$ cat src/rtl/jstep_seq_if.sv
`default_nettype none
// ============================================================================
// Module   : jstep_seq_if
// Brief    : Control and stepper-output bundle for the jstep_seq sequencer.
// Revision : 1.0 - initial release
// ============================================================================
interface jstep_seq_if #(
    parameter int NSTEPS = 6,
    parameter int SW     = $clog2(NSTEPS)
);
    logic              mode;
    logic              halt;
    logic              step_req;
    logic [SW-1:0]     last_step;
    logic              wclk;
    logic              wclkd;
    logic              wclke;
    logic              wclks;
    logic [0:NSTEPS-1] bos;
    logic [SW-1:0]     step_idx;
    logic              running;
    logic              cycle_done;

    modport master (
        output mode, halt, step_req, last_step,
        input  wclk, wclkd, wclke, wclks, bos, step_idx, running, cycle_done
    );

    modport slave (
        input  mode, halt, step_req, last_step,
        output wclk, wclkd, wclke, wclks, bos, step_idx, running, cycle_done
    );
endinterface
`default_nettype wire

$ cat src/rtl/jstep_seq.sv
`default_nettype none
// ============================================================================
// Module   : jstep_seq
// Brief    : Four-phase CPU clock generator with one-hot step sequencer,
//            free-run / single-step modes and halt.
// Revision : 1.0 - initial release
// ============================================================================
module jstep_seq #(
    parameter int NSTEPS = 6,
    parameter int SW     = $clog2(NSTEPS)
) (
    input  wire logic   clk,
    input  wire logic   reset,
    jstep_seq_if.slave  bus
);
    typedef enum logic [1:0] {
        PH0 = 2'd0,
        PH1 = 2'd1,
        PH2 = 2'd2,
        PH3 = 2'd3
    } phase_t;

    localparam logic [SW-1:0] c_MAX_IDX = SW'(NSTEPS - 1);

    phase_t            r_phase;
    logic              r_token;
    logic              r_wclk;
    logic              r_wclkd;
    logic              r_running;
    logic              r_cycle_done;
    logic [SW-1:0]     r_step_idx;
    logic [0:NSTEPS-1] r_bos;

    phase_t            w_phase_next;
    logic              w_start_ok;
    logic              w_consume;
    logic [SW-1:0]     w_eff_last;
    logic [SW-1:0]     w_idx_next;
    logic [0:NSTEPS-1] w_bos_next;

    always_comb begin
        w_start_ok   = !bus.halt && (!bus.mode || r_token);
        // Only a single-step start spends the token; free-run starts leave it pending.
        w_consume    = (r_phase == PH0) && w_start_ok && bus.mode && r_token;
        w_eff_last   = (bus.last_step > c_MAX_IDX) ? c_MAX_IDX : bus.last_step;
        w_idx_next   = (r_step_idx >= w_eff_last) ? '0 : r_step_idx + 1'b1;
        w_bos_next   = '0;
        for (int i = 0; i < NSTEPS; i++) begin
            w_bos_next[i] = (w_idx_next == SW'(i));
        end
        w_phase_next = r_phase;
        case (r_phase)
            PH0:     w_phase_next = w_start_ok ? PH1 : PH0;
            PH1:     w_phase_next = PH2;
            PH2:     w_phase_next = PH3;
            PH3:     w_phase_next = PH0;
            default: w_phase_next = PH0;
        endcase
    end

    // Clock outputs are registered from the next phase so they track r_phase exactly.
    always_ff @(posedge clk or negedge reset) begin
        if (!reset) begin
            r_phase      <= PH0;
            r_token      <= 1'b0;
            r_wclk       <= 1'b1;
            r_wclkd      <= 1'b0;
            r_running    <= 1'b0;
            r_cycle_done <= 1'b0;
            r_step_idx   <= '0;
            r_bos        <= {1'b1, {(NSTEPS-1){1'b0}}};
        end else begin
            r_phase      <= w_phase_next;
            r_wclk       <= (w_phase_next == PH0) || (w_phase_next == PH1);
            r_wclkd      <= (w_phase_next == PH1) || (w_phase_next == PH2);
            r_running    <= (w_phase_next != PH0);
            r_cycle_done <= (r_phase == PH3);
            if (r_phase == PH3) begin
                r_step_idx <= w_idx_next;
                r_bos      <= w_bos_next;
            end
            if (bus.mode && bus.step_req) begin
                r_token <= 1'b1;
            end else if (w_consume) begin
                r_token <= 1'b0;
            end
        end
    end

    assign bus.wclk       = r_wclk;
    assign bus.wclkd      = r_wclkd;
    assign bus.wclke      = r_wclk | r_wclkd;
    assign bus.wclks      = r_wclk & r_wclkd;
    assign bus.bos        = r_bos;
    assign bus.step_idx   = r_step_idx;
    assign bus.running    = r_running;
    assign bus.cycle_done = r_cycle_done;
endmodule
`default_nettype wire

$ cat src/flat_wrapper.sv
// flat-port wrapper written by rule: the top's interface ports become plain ports
module jstep_seq_flat 
#(
    parameter int NSTEPS = 6,
    parameter int SW     = $clog2(NSTEPS)
)
  (clk, reset, bus_mode, bus_halt, bus_step_req, bus_last_step, bus_wclk, bus_wclkd, bus_wclke, bus_wclks, bus_bos, bus_step_idx, bus_running, bus_cycle_done);
  jstep_seq_if #(.NSTEPS(NSTEPS), .SW(SW)) bus_i ();
  input  wire logic clk;
  input  wire logic reset;
  input wire logic [$bits(bus_i.mode)-1:0] bus_mode;
  input wire logic [$bits(bus_i.halt)-1:0] bus_halt;
  input wire logic [$bits(bus_i.step_req)-1:0] bus_step_req;
  input wire logic [$bits(bus_i.last_step)-1:0] bus_last_step;
  output wire logic [$bits(bus_i.wclk)-1:0] bus_wclk;
  output wire logic [$bits(bus_i.wclkd)-1:0] bus_wclkd;
  output wire logic [$bits(bus_i.wclke)-1:0] bus_wclke;
  output wire logic [$bits(bus_i.wclks)-1:0] bus_wclks;
  output wire logic [$bits(bus_i.bos)-1:0] bus_bos;
  output wire logic [$bits(bus_i.step_idx)-1:0] bus_step_idx;
  output wire logic [$bits(bus_i.running)-1:0] bus_running;
  output wire logic [$bits(bus_i.cycle_done)-1:0] bus_cycle_done;
  assign bus_i.mode = bus_mode;
  assign bus_i.halt = bus_halt;
  assign bus_i.step_req = bus_step_req;
  assign bus_i.last_step = bus_last_step;
  assign bus_wclk = bus_i.wclk;
  assign bus_wclkd = bus_i.wclkd;
  assign bus_wclke = bus_i.wclke;
  assign bus_wclks = bus_i.wclks;
  assign bus_bos = bus_i.bos;
  assign bus_step_idx = bus_i.step_idx;
  assign bus_running = bus_i.running;
  assign bus_cycle_done = bus_i.cycle_done;
  jstep_seq #(.NSTEPS(NSTEPS), .SW(SW)) u_core (.clk(clk), .reset(reset), .bus(bus_i));
endmodule
$ cat config.mk
export PLATFORM = ihp-sg13g2
export DESIGN_NAME = jstep_seq_flat
export DESIGN_NICKNAME = d
export VERILOG_FILES = /design/src/rtl/jstep_seq_if.sv /design/src/rtl/jstep_seq.sv /design/src/flat_wrapper.sv
export SDC_FILE = /design/constraint.sdc
export NUM_CORES = 1
export LEC_CHECK = 0
export CORE_AREA = 18 18 81 84
export DETAILED_ROUTE_END_ITERATION = 7
export DIE_AREA = 0 0 99 102
export DONT_BUFFER_PORTS = 1
export GPL_ROUTABILITY_DRIVEN = 0
export GPL_TIMING_DRIVEN = 0
export SLEW_MARGIN = 30
export SYNTH_ARGS = -nofsm -noshare
export SYNTH_HDL_FRONTEND = slang
export SYNTH_SLANG_ARGS = --single-unit
$ cat constraint.sdc
create_clock -name clk -period 0.97 [get_ports clk]
set_input_delay 0.194 -clock clk [delete_from_list [all_inputs] [get_ports clk]]
set_output_delay 0.194 -clock clk [all_outputs]
set_load 0.01 [all_outputs]
# [Yosys cells after proc, flatten, opt, wreduce, memory -nomap -nowiden]
# Cells that the tools add are included.
[word_totals] ff_bits=16 latchBits=0 ram_bits=0 mem_bits_ro=0 out_inout_bits=15 elab_cells=44 memories=0
[op_classes] add_sub_neg=1 multipliers=0 div=0 n_lt_le_gt_ge=2 n_eq_ne=10 n_shift=0 n_mux=6 bitwise=2 reduce_logical=15
[op_table] op="$pmux W2 S4" n=1
[op_table] op="$eq A2 B2 Y1 const B" n=3
[op_table] op="$eq A3 B2 Y1 const B" n=2
[op_table] op="$eq A3 B3 Y1 const B" n=2
[op_table] op="$mux W3" n=2
[op_table] op="$logic_and A1 B1 Y1" n=5
[op_table] op="$eq A2 B1 Y1 const B" n=2
[op_table] op="$logic_not A2 Y1" n=2
[op_table] op="$reduce_bool A2 Y1" n=2
[op_table] op="$add A3 B1 Y3 const B" n=1
[op_table] op="$eq A3 B1 Y1 const B" n=1
[op_table] op="$ge A3 B3 Y1" n=1
[op_table] op="$gt A3 B3 Y1 const B" n=1
[op_table] op="$logic_not A3 Y1" n=1
[op_table] op="$logic_or A1 B1 Y1" n=3
[op_table] op="$mux W1" n=3
[op_table] op="$logic_not A1 Y1" n=2
[op_table] op="$and A1 B1 Y1" n=1
[op_table] op="$or A1 B1 Y1" n=1

# [Depth between registers and ports, before layout]
# Gate-level depths: netlist of run 1.
[logic_depth] word_depth=8 ltp_mapped=5

# [Worst setup path before layout of run 1]
# No wires, ideal clock.
[synth_timing] path_type="register to register" start="register u_core.r_step_idx[0] (netlist: u_core.bus.step_idx[0])" end="register u_core.r_step_idx[0] (netlist: u_core.bus.step_idx[0])" setup_time_ps=128 t_arrival_ps=661 path_slack_ps=180 stages_incl_launch_ff=5 n_path_buf=0 path_cell_list="dfrbpq_1 > nand2b_1 > a221oi_1 > o21ai_1 > o21ai_1"
[synth_via] elab_chain_cells=2 elab_cells_between_ends=3 cone_classes="add/sub (1); order compare (1); mux (1)"
[synth_lines] element="from (decl)" line="jstep_seq.sv:31" source="logic [SW-1:0] r_step_idx;"
[synth_lines] element="from (signal assigned)" line="jstep_seq.sv:79" source="r_step_idx <= w_idx_next;"
[synth_lines] element="$add A3 B1 Y3 / $ge A3 B3 Y1 (equally long branches)" line="jstep_seq.sv:46" source="w_idx_next = (r_step_idx >= w_eff_last) ? '0 : r_step_idx + 1'b1;"
[synth_lines] element="$mux W3 *" line="jstep_seq.sv:46"
# Mark *: on every way between the ends. The rest lies on a longest branch, timed or not.
# A chain may end at the register's enable or synchronous reset.

# [Worst setup path in the final report of run 1]
[layout_timing] start="register u_core.r_phase[1]" end="register u_core.r_step_idx[1] (netlist: u_core.bus.step_idx[1])"
[layout_via] elab_chain_cells=1
[layout_lines] element="from (decl)" line="jstep_seq.sv:25" source="phase_t r_phase;"
[layout_lines] element="from (signal assigned)" line="jstep_seq.sv:73" source="r_phase <= w_phase_next;"
[layout_lines] element="$eq A2 B2 Y1" line="jstep_seq.sv:78" source="if (r_phase == PH3) begin"
# No other way between the ends.

==> impl_metrics.csv, run 1 <==
group,metric,value,unit
clocking,cts_made_buffers,5,
grt,antenna_found_initial,0,
synth,synth_area_per_cell,18.8,µm²
floorplanning,pin_count,23,
setup_path,cp-end-kind,"flop",
setup_path,rr_worst_depth,6,
setup_path,required,1.04,ns
floorplanning,tap_cells,0,
sta,rsz0062_at_grt,"false",
routing,route.detailed.drc,0,
setup_path,cp-start-kind,"flop",
setup_path,arrival,0.96,ns
synth,syn_area,0.00130,mm²
sta,setup_viol,0,
sta,drv_fanout,0,
setup_path,cp_num_buf_inv,2,
setup_path,critical_path_cell_count,6,
sta,final-max-slew-violation-count,0,
setup_path,worst-path-max-fanout,8,
routing,metal4WireLength,28,µm
floorplanning,die-area,0.0101,mm²
grt,grt_pass1_wl,3430,µm
sta,layout_worst_path_cycle_share,92.3,%
floorplanning,rows,17,
clocking,clk_pin_slew,0.05,ns
final_layout,nets,88,
pwr,leakage,0.169,µW
placement,dp_cells,72,
sta,worst_pin_slew,0.210,ns
routing,wl_metal3,892,µm
job,cap_viol_max_count,0,
clocking,cts_sinks,16,
routing,routed_wl,2130,µm
placement,portBuffers,0,
grt,track_usage,3.42,%
clocking,htree_num_levels,2,
sta,hold_viol_final,0,
synth,yosys_warnings,1,
floorplanning,core,0.00401,mm²
final_layout,fin_cells,78,
clocking,clk_path_buf_depth,2,
floorplanning,start_util,32.3,%
setup_path,crit_slowest_cell,"dfrbpq_2",
setup_path,crit_type,"reg2reg",
clocking,clock-root-buffer,"buf_2",
sta,finalSetupTns,0,ns
routing,dr.first_iter.drc_count,26,
setup_path,critical_path.top_delay_family,"simple AND/OR/NAND/NOR gates",
synth,synth_cell_type_count,23,
synth,synth_cells,69,
synth,yosysSeqAreaShare,60.5,%
synth,syn-num-nets,77,
sta,max_freq,1120,MHz
routing,drt_first_pass_iters,4,
final_layout,drive_above_1_share,19.2,%
synth,ys_ff_latch,16,
setup_path,path_cells,"nand2_2 > inv_4 > buf_2 > o21ai_1 > nor4_2 > or3_1",
final_layout,fill_cells,265,
routing,detail_route.vias_per_cell,6.51,
grt,gr-total-overflow,0,
routing,vias,508,
clocking,clock_latency,0.18,ns
setup_path,max_stage_delay,0.22,ns
sta,finalClockSkew,0.00445,ns
grt,first_global_vias,513,
final_layout,diodes,0,
synth,ys.flop_type,"dfrbpq_1",
floorplanning,die_y,102,µm
placement,hpwl,1620,µm
routing,avgRoutedWirePerCell,27.3,µm
floorplanning,die_x,99,µm
pwr,vdd_ir_drop_max,6.26,mV
status,status,"complete, no violations",
grt,grt_max_degree,17,
final_layout,syn_to_final_growth,6.44,%
routing,postRouteAntennaNets,0,
hold_path,hold_class,"in2async",
pwr,pwr_density_cell,1580,mW/mm²
sta,timing.slew.headroom,91.6,%
routing,wl_metal2,1210,µm
sta,layout_min_cycle_time,0.896,ns
clocking,cts_tree,"built",
sequential cells by signal, summed over array words and instances, names as in the netlist:
name                   count
u_core.bus.bos             6
u_core.bus.cycle_done      1
u_core.bus.running         1
u_core.bus.step_idx        3
u_core.bus.wclk            1
u_core.bus.wclkd           1
u_core.r_phase             2
u_core.r_token             1
worst reg2reg max path, stage delays in order (launching register included):
cell and delay (ns):
dfrbpq_2 0.22, nand2_2 0.07, inv_4 0.03, buf_2 0.12, o21ai_1 0.09, nor4_2 0.14, or3_1 0.12
kinds of logic after synthesis:
family | Yosys count | share of synthesized area (%)
muxes | 2 | 3.08
DFF | 16 | 60.5
buffers and inverters | 12 | 5.46
xor gates and xnor gates | 1 | 1.12
AOI/OAI and AO/OA | 16 | 12.9
and+or+nand+nor | 22 | 16.9
Yosys cell counts, types with 2 or more instances:
cell type | n | area share, %
a21o_1 | 4 | 3.9
a21oi_1 | 4 | 2.8
dfrbpq_1 | 16 | 61
inv_1 | 11 | 4.6
mux2_2 | 2 | 3.1
nand2_1 | 4 | 2.2
nand2b_1 | 4 | 2.8
nand4_1 | 2 | 1.7
nor3_1 | 2 | 1.4
nor4_1 | 2 | 1.7
o21ai_1 | 6 | 4.2
layout make-up:
cell class	instances	area (µm²)	share of cell area (%)
flip-flops and latches	16	789	57.2
repair buffers	4	32.7	2.37
inverters	12	70.8	5.13
multi-input cells	41	441	32.0
clock buffers	5	45.4	3.29
worst paths after layout:
path / from / end / slack, ns
min in group clk: bus_mode / u_core.r_token / 0.14
setup reg to reg: u_core.r_phase[1] / u_core.bus.step_idx[1] / 0.07
setup / recovery: u_core.r_phase[1] / u_core.bus.step_idx[1] / 0.07
max in group asynchronous: reset / u_core.bus.running / 0.84
hold / removal: reset / u_core.bus.bos[5] / 0.11
hold reg to reg: u_core.r_phase[0] / u_core.r_phase[0] / 0.28
placed cells by master (no fill, tap or decap), drive strengths merged:
cell,synthesis,layout
mux2,2,2
nor4,3,3
buf,0,9
or3,1,1
xor2,1,1
nand2,5,5
a22oi,1,1
inv,12,12
o21ai,6,6
a21o,4,4
nor3,2,2
a221oi,1,1
a21oi,4,4
nand3b,1,1
nand2b,4,4
nor2b,1,1
or2,1,1
nor2,1,1
dfrbpq,16,16
nand4,2,2
nand3,1,1
power breakdown:
group	internal [µW]	switching [µW]
Combinational	225	246
Clock	102	133
Sequential	1300	176
metrics by stage:
step | setup slack [ns] | instance area, µm² | util (%) | hold WS, ns | total power (µW)
after floorplan | 0.180 | 1300 | - | 0.275 | 1800
after global routing | 0.00165 | 1380 | 34.4 | 0.0836 | 2330
after CTS | 0.00827 | 1370 | 34.2 | 0.109 | 2190
after global placement | 0.103 | 1300 | 32.3 | 0.288 | 1910
after detailed placement | -0.0989 | 1320 | 32.9 | 0.294 | 1940
final | 0.0742 | 1380 | 34.4 | 0.107 | 2180
layer usage:
| layer | vias to the layer above | track usage (%) | part of all wire [%] |
|---|---|---|---|
| Metal5 | - | 0 | 0 |
| Metal4 | 0 | 0 | 1.3 |
| Metal3 | 11 | 4.94 | 42 |
| Metal2 | 229 | 9.17 | 57 |
| Metal1 | 268 | - | - |
repair_timing:
item                                    in CTS  in global routing
gates resized for setup                      1                  4
hold buffers                                 0                  0
setup buffers                                1                  0
gates cloned                                 0                  0
pin swaps                                    1                  1
endpoints found under the setup margin       2                  5
Note: power is estimated with default switching activity, not from simulation.
==> run 2, diff against run 1 <==
--- a/config.mk
+++ b/config.mk
@@ -7,2 +7,4 @@
 export LEC_CHECK = 0
+export CELL_PAD_IN_SITES_DETAIL_PLACEMENT = 0
+export CELL_PAD_IN_SITES_GLOBAL_PLACEMENT = 1
 export CORE_AREA = 18 18 81 84
@@ -13,2 +15,4 @@
 export GPL_TIMING_DRIVEN = 0
+export PLACE_DENSITY_LB_ADDON = 0.1
+export SETUP_SLACK_MARGIN = 0.05
 export SLEW_MARGIN = 30
--- a/constraint.sdc
+++ b/constraint.sdc
@@ -3,2 +3,2 @@
 set_output_delay 0.194 -clock clk [all_outputs]
-set_load 0.01 [all_outputs]
+set_load 0.05 [all_outputs]
==> impl_metrics.csv, run 2 (synthesis results as in run 1) <==
group,metric,value,unit
pwr,combPwrFrac,27.0,%
sta,finalClockSkew,0.00479,ns
sta,layout_min_cycle_time,0.951,ns
final_layout,fill_cells,265,
setup_path,required,1.02,ns
floorplanning,start_util,32.3,%
pwr,p_sw,975,µW
floorplanning,die-area,0.0101,mm²
pwr,power_frac_clock,8.9,%
pwr,power.total,2710,µW
routing,postRouteAntennaNets,0,
setup_path,arrival,1.00,ns
setup_path,r2r_setup_slack,0.02,ns
final_layout,fin_cells,81,
floorplanning,pin_count,23,
final_layout,largest_register_ffs,6,
final_layout,final_common_cell,"dfrbpq_1",
setup_path,worst-path-max-fanout,6,
clocking,clk_pin_slew,0.05,ns
final_layout,drive_above_1_share,29.6,%
pwr,pwr-share-seq,64.1,%
clocking,clock_latency,0.18,ns
floorplanning,die_x,99,µm
floorplanning,die_y,102,µm
grt,first_global_vias,560,
setup_path,cp-endpoint,"u_core.bus.step_idx[0]",
grt,grt_max_degree,17,
setup_path,cp-start-kind,"flop",
final_layout,syn_to_final_growth,13.6,%
clocking,htree_num_levels,2,
setup_path,cp-end-kind,"flop",
grt,gr-total-overflow,0,
grt,track_usage,3.71,%
clocking,cts_made_buffers,5,
placement,hpwl,1720,µm
pwr,pwr_density_cell,1840,mW/mm²
grt,grt_pass1_wl,3810,µm
sta,worst_pin_slew,0.249,ns
setup_path,cp_common_cell,"o21ai_1",
sta,layout_worst_path_cycle_share,98.0,%
floorplanning,core,0.00401,mm²
pwr,leakage,0.163,µW
setup_path,rr_startpoint,"u_core.bus.step_idx[0]",
grt,antenna_found_initial,0,
final_layout,diodes,0,
placement,dp_cells,72,
routing,avgRoutedWirePerCell,29.9,µm
final_layout,final_cell_mix,"dfrbpq_1 (11), inv_1 (10), o21ai_1 (6), buf_2 (6), dfrbpq_2 (5)",
setup_path,path_cells,"buf_8 > nand2b_1 > a221oi_1 > o21ai_1 > o21ai_1",
setup_path,r2r_end,"u_core.bus.step_idx[0]",
sta,setup_viol,0,
hold_path,hold_class,"in2async",
pwr,vdd_ir_drop_max,6.11,mV
routing,route.detailed.drc,0,
job,cap_viol_max_count,0,
sta,max_freq,1050,MHz
clocking,cts_tree,"built",
clocking,clk_path_buf_depth,2,
setup_path,rr_worst_depth,5,
sta,hold_viol_final,0,
final_layout,nets,91,
setup_path,crit_slowest_cell,"dfrbpq_2",
clocking,clock-root-buffer,"buf_2",
pwr,p_int,1730,µW
sta,drv_fanout,0,
sta,rsz0062_at_grt,"true",
placement,portBuffers,0,
setup_path,max_stage_delay,0.27,ns
routing,routed_wl,2420,µm
sta,final-max-slew-violation-count,0,
routing,vias,520,
clocking,cts_sinks,16,
floorplanning,rows,17,
setup_path,startpoint,"u_core.bus.step_idx[0]",
pwr,swShare,36.0,%
routing,drt_first_pass_iters,2,
routing,detail_route.vias_per_cell,6.42,
status,status,"complete, no violations",
floorplanning,tap_cells,0,
sta,timing.slew.headroom,90.1,%
setup_path,crit_type,"reg2reg",
routing,dr.first_iter.drc_count,36,
-- run 2: worst min path at each step --
stage                       from                 to  slack, ns  cells past startpoint
6_report                   reset  u_core.bus.bos[4]       0.10                      0
5_1_grt                    reset  u_core.bus.bos[4]       0.08                      0
4_1_cts                    reset  u_core.bus.bos[4]       0.10                      0
3_5_place_dp               reset     u_core.r_token       0.30                      0
3_3_place_gp   u_core.r_phase[0]  u_core.r_phase[0]       0.29                      1
2_1_floorplan  u_core.r_phase[0]  u_core.r_phase[0]       0.27                      1
-- run 2: critical path: cells and delay by family, from the launching register on --
| family | cells | cell delay, ns |
|---|---|---|
| AOI/OAI and AO/OA | 3 | 0.36 |
| buffers and inverters | 1 | 0.11 |
| DFF | 1 | 0.27 |
| and+or+nand+nor | 1 | 0.08 |
-- run 2: metrics by stage --
stage | area (µm²) | TNS (ns) | hold WS, ns | worst slack [ns] | util [%]
final | 1470 | 0 | 0.102 | 0.0190 | 36.7
after global routing | 1470 | -0.115 | 0.0757 | -0.0440 | 36.7
after CTS | 1430 | 0 | 0.100 | 0.0145 | 35.7
after detailed placement | 1320 | -0.703 | 0.297 | -0.164 | 32.9
after global placement | 1300 | -0.151 | 0.294 | -0.0470 | 32.3
after floorplan | 1300 | 0 | 0.275 | 0.0537 | -
-- run 2: repair_timing --
action,CTS,global route
hold buffers,0,0
cloned,0,0
hold endpoints to repair,0,0
resized for setup,13,5
pin swaps,3,5
setup buffers,2,2
setup endpoints to repair,12,9
-- run 2: per-layer routing --
metal   global-route usage, %  up-vias  share of wire [%]  routed length (µm)
Metal3                   6.50        2                 48                1160
Metal5                      0        -                  0                   0
Metal2                   8.51      243                 52                1250
Metal4                      0        0               0.41                  10
Metal1                      -      275                  -                   -
-- run 2: area by class of cell --
type	count	area (µm²)	area share, %
Inverter	12	72.6	4.93
Clock buffer	5	45.4	3.08
Sequential cell	16	793	53.9
Timing Repair Buffer	7	92.5	6.29
Multi-Input combinational cell	41	468	31.8
-- run 2: power groups by stage --
stage,Clock [µW],Combinational [µW],Sequential [µW]
2_1_floorplan,0,466,1710
3_3_place_gp,0,532,1780
3_5_place_dp,0,598,1740
4_1_cts,251,671,1750
5_1_grt,280,805,1770
6_report,242,730,1740
==> run 3, diff against run 2 <==
MAX_ROUTING_LAYER = Metal4   (was unset)
==> impl_metrics.csv, run 3 (synthesis results as in run 1) <==
group,metric,value,unit
status,status,"complete, no violations",
job,cap_viol_max_count,0,
routing,postRouteAntennaNets,0,
grt,antenna_found_initial,0,
routing,vias,515,
grt,track_usage,5.13,%
setup_path,required,1.02,ns
routing,avgRoutedWirePerCell,29.8,µm
clocking,cts_sinks,16,
final_layout,fill_cells,265,
setup_path,worst-path-max-fanout,6,
clocking,hold_buffers,0,
pwr,leakage,0.163,µW
final_layout,fin_cells,81,
sta,finalClockSkew,0.00548,ns
placement,dp_cells,72,
floorplanning,tap_cells,0,
setup_path,cp_common_cell,"o21ai_1",
setup_path,crit_slowest_cell,"dfrbpq_2",
pwr,vdd_ir_drop_max,6.11,mV
floorplanning,start_util,32.3,%
placement,portBuffers,0,
clocking,clock_latency,0.18,ns
routing,detail_route.vias_per_cell,6.36,
grt,gr-total-overflow,0,
pwr,pwr_density_cell,1840,mW/mm²
clocking,cts_tree,"built",
routing,dr.first_iter.drc_count,42,
floorplanning,core,0.00401,mm²
setup_path,path_cells,"buf_8 > nand2b_1 > a221oi_1 > o21ai_1 > o21ai_1",
final_layout,multi_input_area,468,µm²
floorplanning,die-area,0.0101,mm²
clocking,clk_path_buf_depth,2,
final_layout,syn_to_final_growth,13.6,%
final_layout,diodes,0,
floorplanning,die_x,99,µm
hold_path,hold_class,"in2async",
sta,drv_fanout,0,
floorplanning,rows,17,
clocking,cts_made_buffers,5,
routing,route.detailed.drc,0,
grt,first_global_vias,566,
final_layout,register_area,793,µm²
clocking,clock-root-buffer,"buf_2",
sta,fin_hold_ws,0.103,ns
sta,worst_slack,0.0270,ns
final_layout,final_common_cell,"dfrbpq_1",
placement,hpwl,1720,µm
setup_path,arrival,1.00,ns
sta,timing.slew.headroom,90.2,%
sta,layout_worst_path_cycle_share,97.2,%
sta,final-max-slew-violation-count,0,
sta,worst_pin_slew,0.245,ns
routing,routed_wl,2410,µm
placement,post-place-ws,-0.164,ns
floorplanning,die_y,102,µm
final_layout,drive_above_1_share,29.6,%
setup_path,cp-end-kind,"flop",
grt,grt_max_degree,17,
clocking,htree_num_levels,2,
sta,max_freq,1060,MHz
setup_path,crit_type,"reg2reg",
final_layout,nets,91,
setup_path,cp-start-kind,"flop",
sta,setup_viol,0,
sta,hold_viol_final,0,
pwr,power.total,2710,µW
setup_path,critical_path.top_delay_family,"compound AO/OA/AOI/OAI gates",
sta,rsz0062_at_grt,"true",
setup_path,cp_num_buf_inv,1,
final_layout,final_cell_mix,"dfrbpq_1 (11), inv_1 (10), o21ai_1 (6), buf_2 (6), dfrbpq_2 (5)",
grt,grt_pass1_wl,3810,µm
floorplanning,pin_count,23,
routing,drt_first_pass_iters,4,
clocking,clk_pin_slew,0.05,ns
final_layout,largest_register_ffs,6,
sta,layout_min_cycle_time,0.943,ns
setup_path,max_stage_delay,0.27,ns
[run 3: cell counts in the layout (fill, tap and decap cells not counted)]
Identical to the previous run, type by type.
[run 3: metrics by stage]
step	util [%]	setup TNS (ns)	area [µm²]
final	36.7	0	1470
after global routing	36.7	-0.115	1470
after CTS	35.7	0	1430
after detailed placement	32.9	-0.703	1320
after global placement	32.3	-0.151	1300
after floorplan	-	0	1300
[run 3: cell type report]
type                       instances  area share, %
inverter                          12           4.93
multi-input combinational         41           31.8
timing repair buffer               7           6.29
sequential                        16           53.9
clock buffer                       5           3.08
[run 3: power breakdown]
group          total [µW]  switching (µW)  internal (µW)
clock                 243             141            102
sequential           1730             424           1310
combinational         728             408            320
total                2710             973           1730
[run 3: path summary, 6_finish.rpt]
check / start / endpoint / slack [ns] / cells past startpoint
worst min-delay path: reset / u_core.bus.bos[5] / 0.10 / 0
min in group clk: bus_mode / u_core.r_token / 0.14 / 2
worst min register to register: u_core.r_phase[1] / u_core.bus.wclk / 0.30 / 1
max in group asynchronous: reset / u_core.bus.wclk / 0.84 / 0
worst max-delay path: u_core.bus.step_idx[0] / u_core.bus.step_idx[0] / 0.03 / 5
worst max register to register: u_core.bus.step_idx[0] / u_core.bus.step_idx[0] / 0.03 / 5
[run 3: what timing repair did]
| item | 4_1_cts | 5_1_grt |
|---|---|---|
| resized for setup | 13 | 5 |
| pin swaps | 3 | 5 |
| endpoints found under the setup margin | 12 | 9 |
| gates cloned | 0 | 0 |
| setup buffers | 2 | 2 |
[run 3: layer usage]
layer | vias to the layer above | track usage (%) | wire length, µm
Metal1 | 275 | - | -
Metal2 | 240 | 8.51 | 1270
Metal3 | 0 | 6.50 | 1150
Metal4 | 0 | 0 | 0
Metal5 | - | - | 0
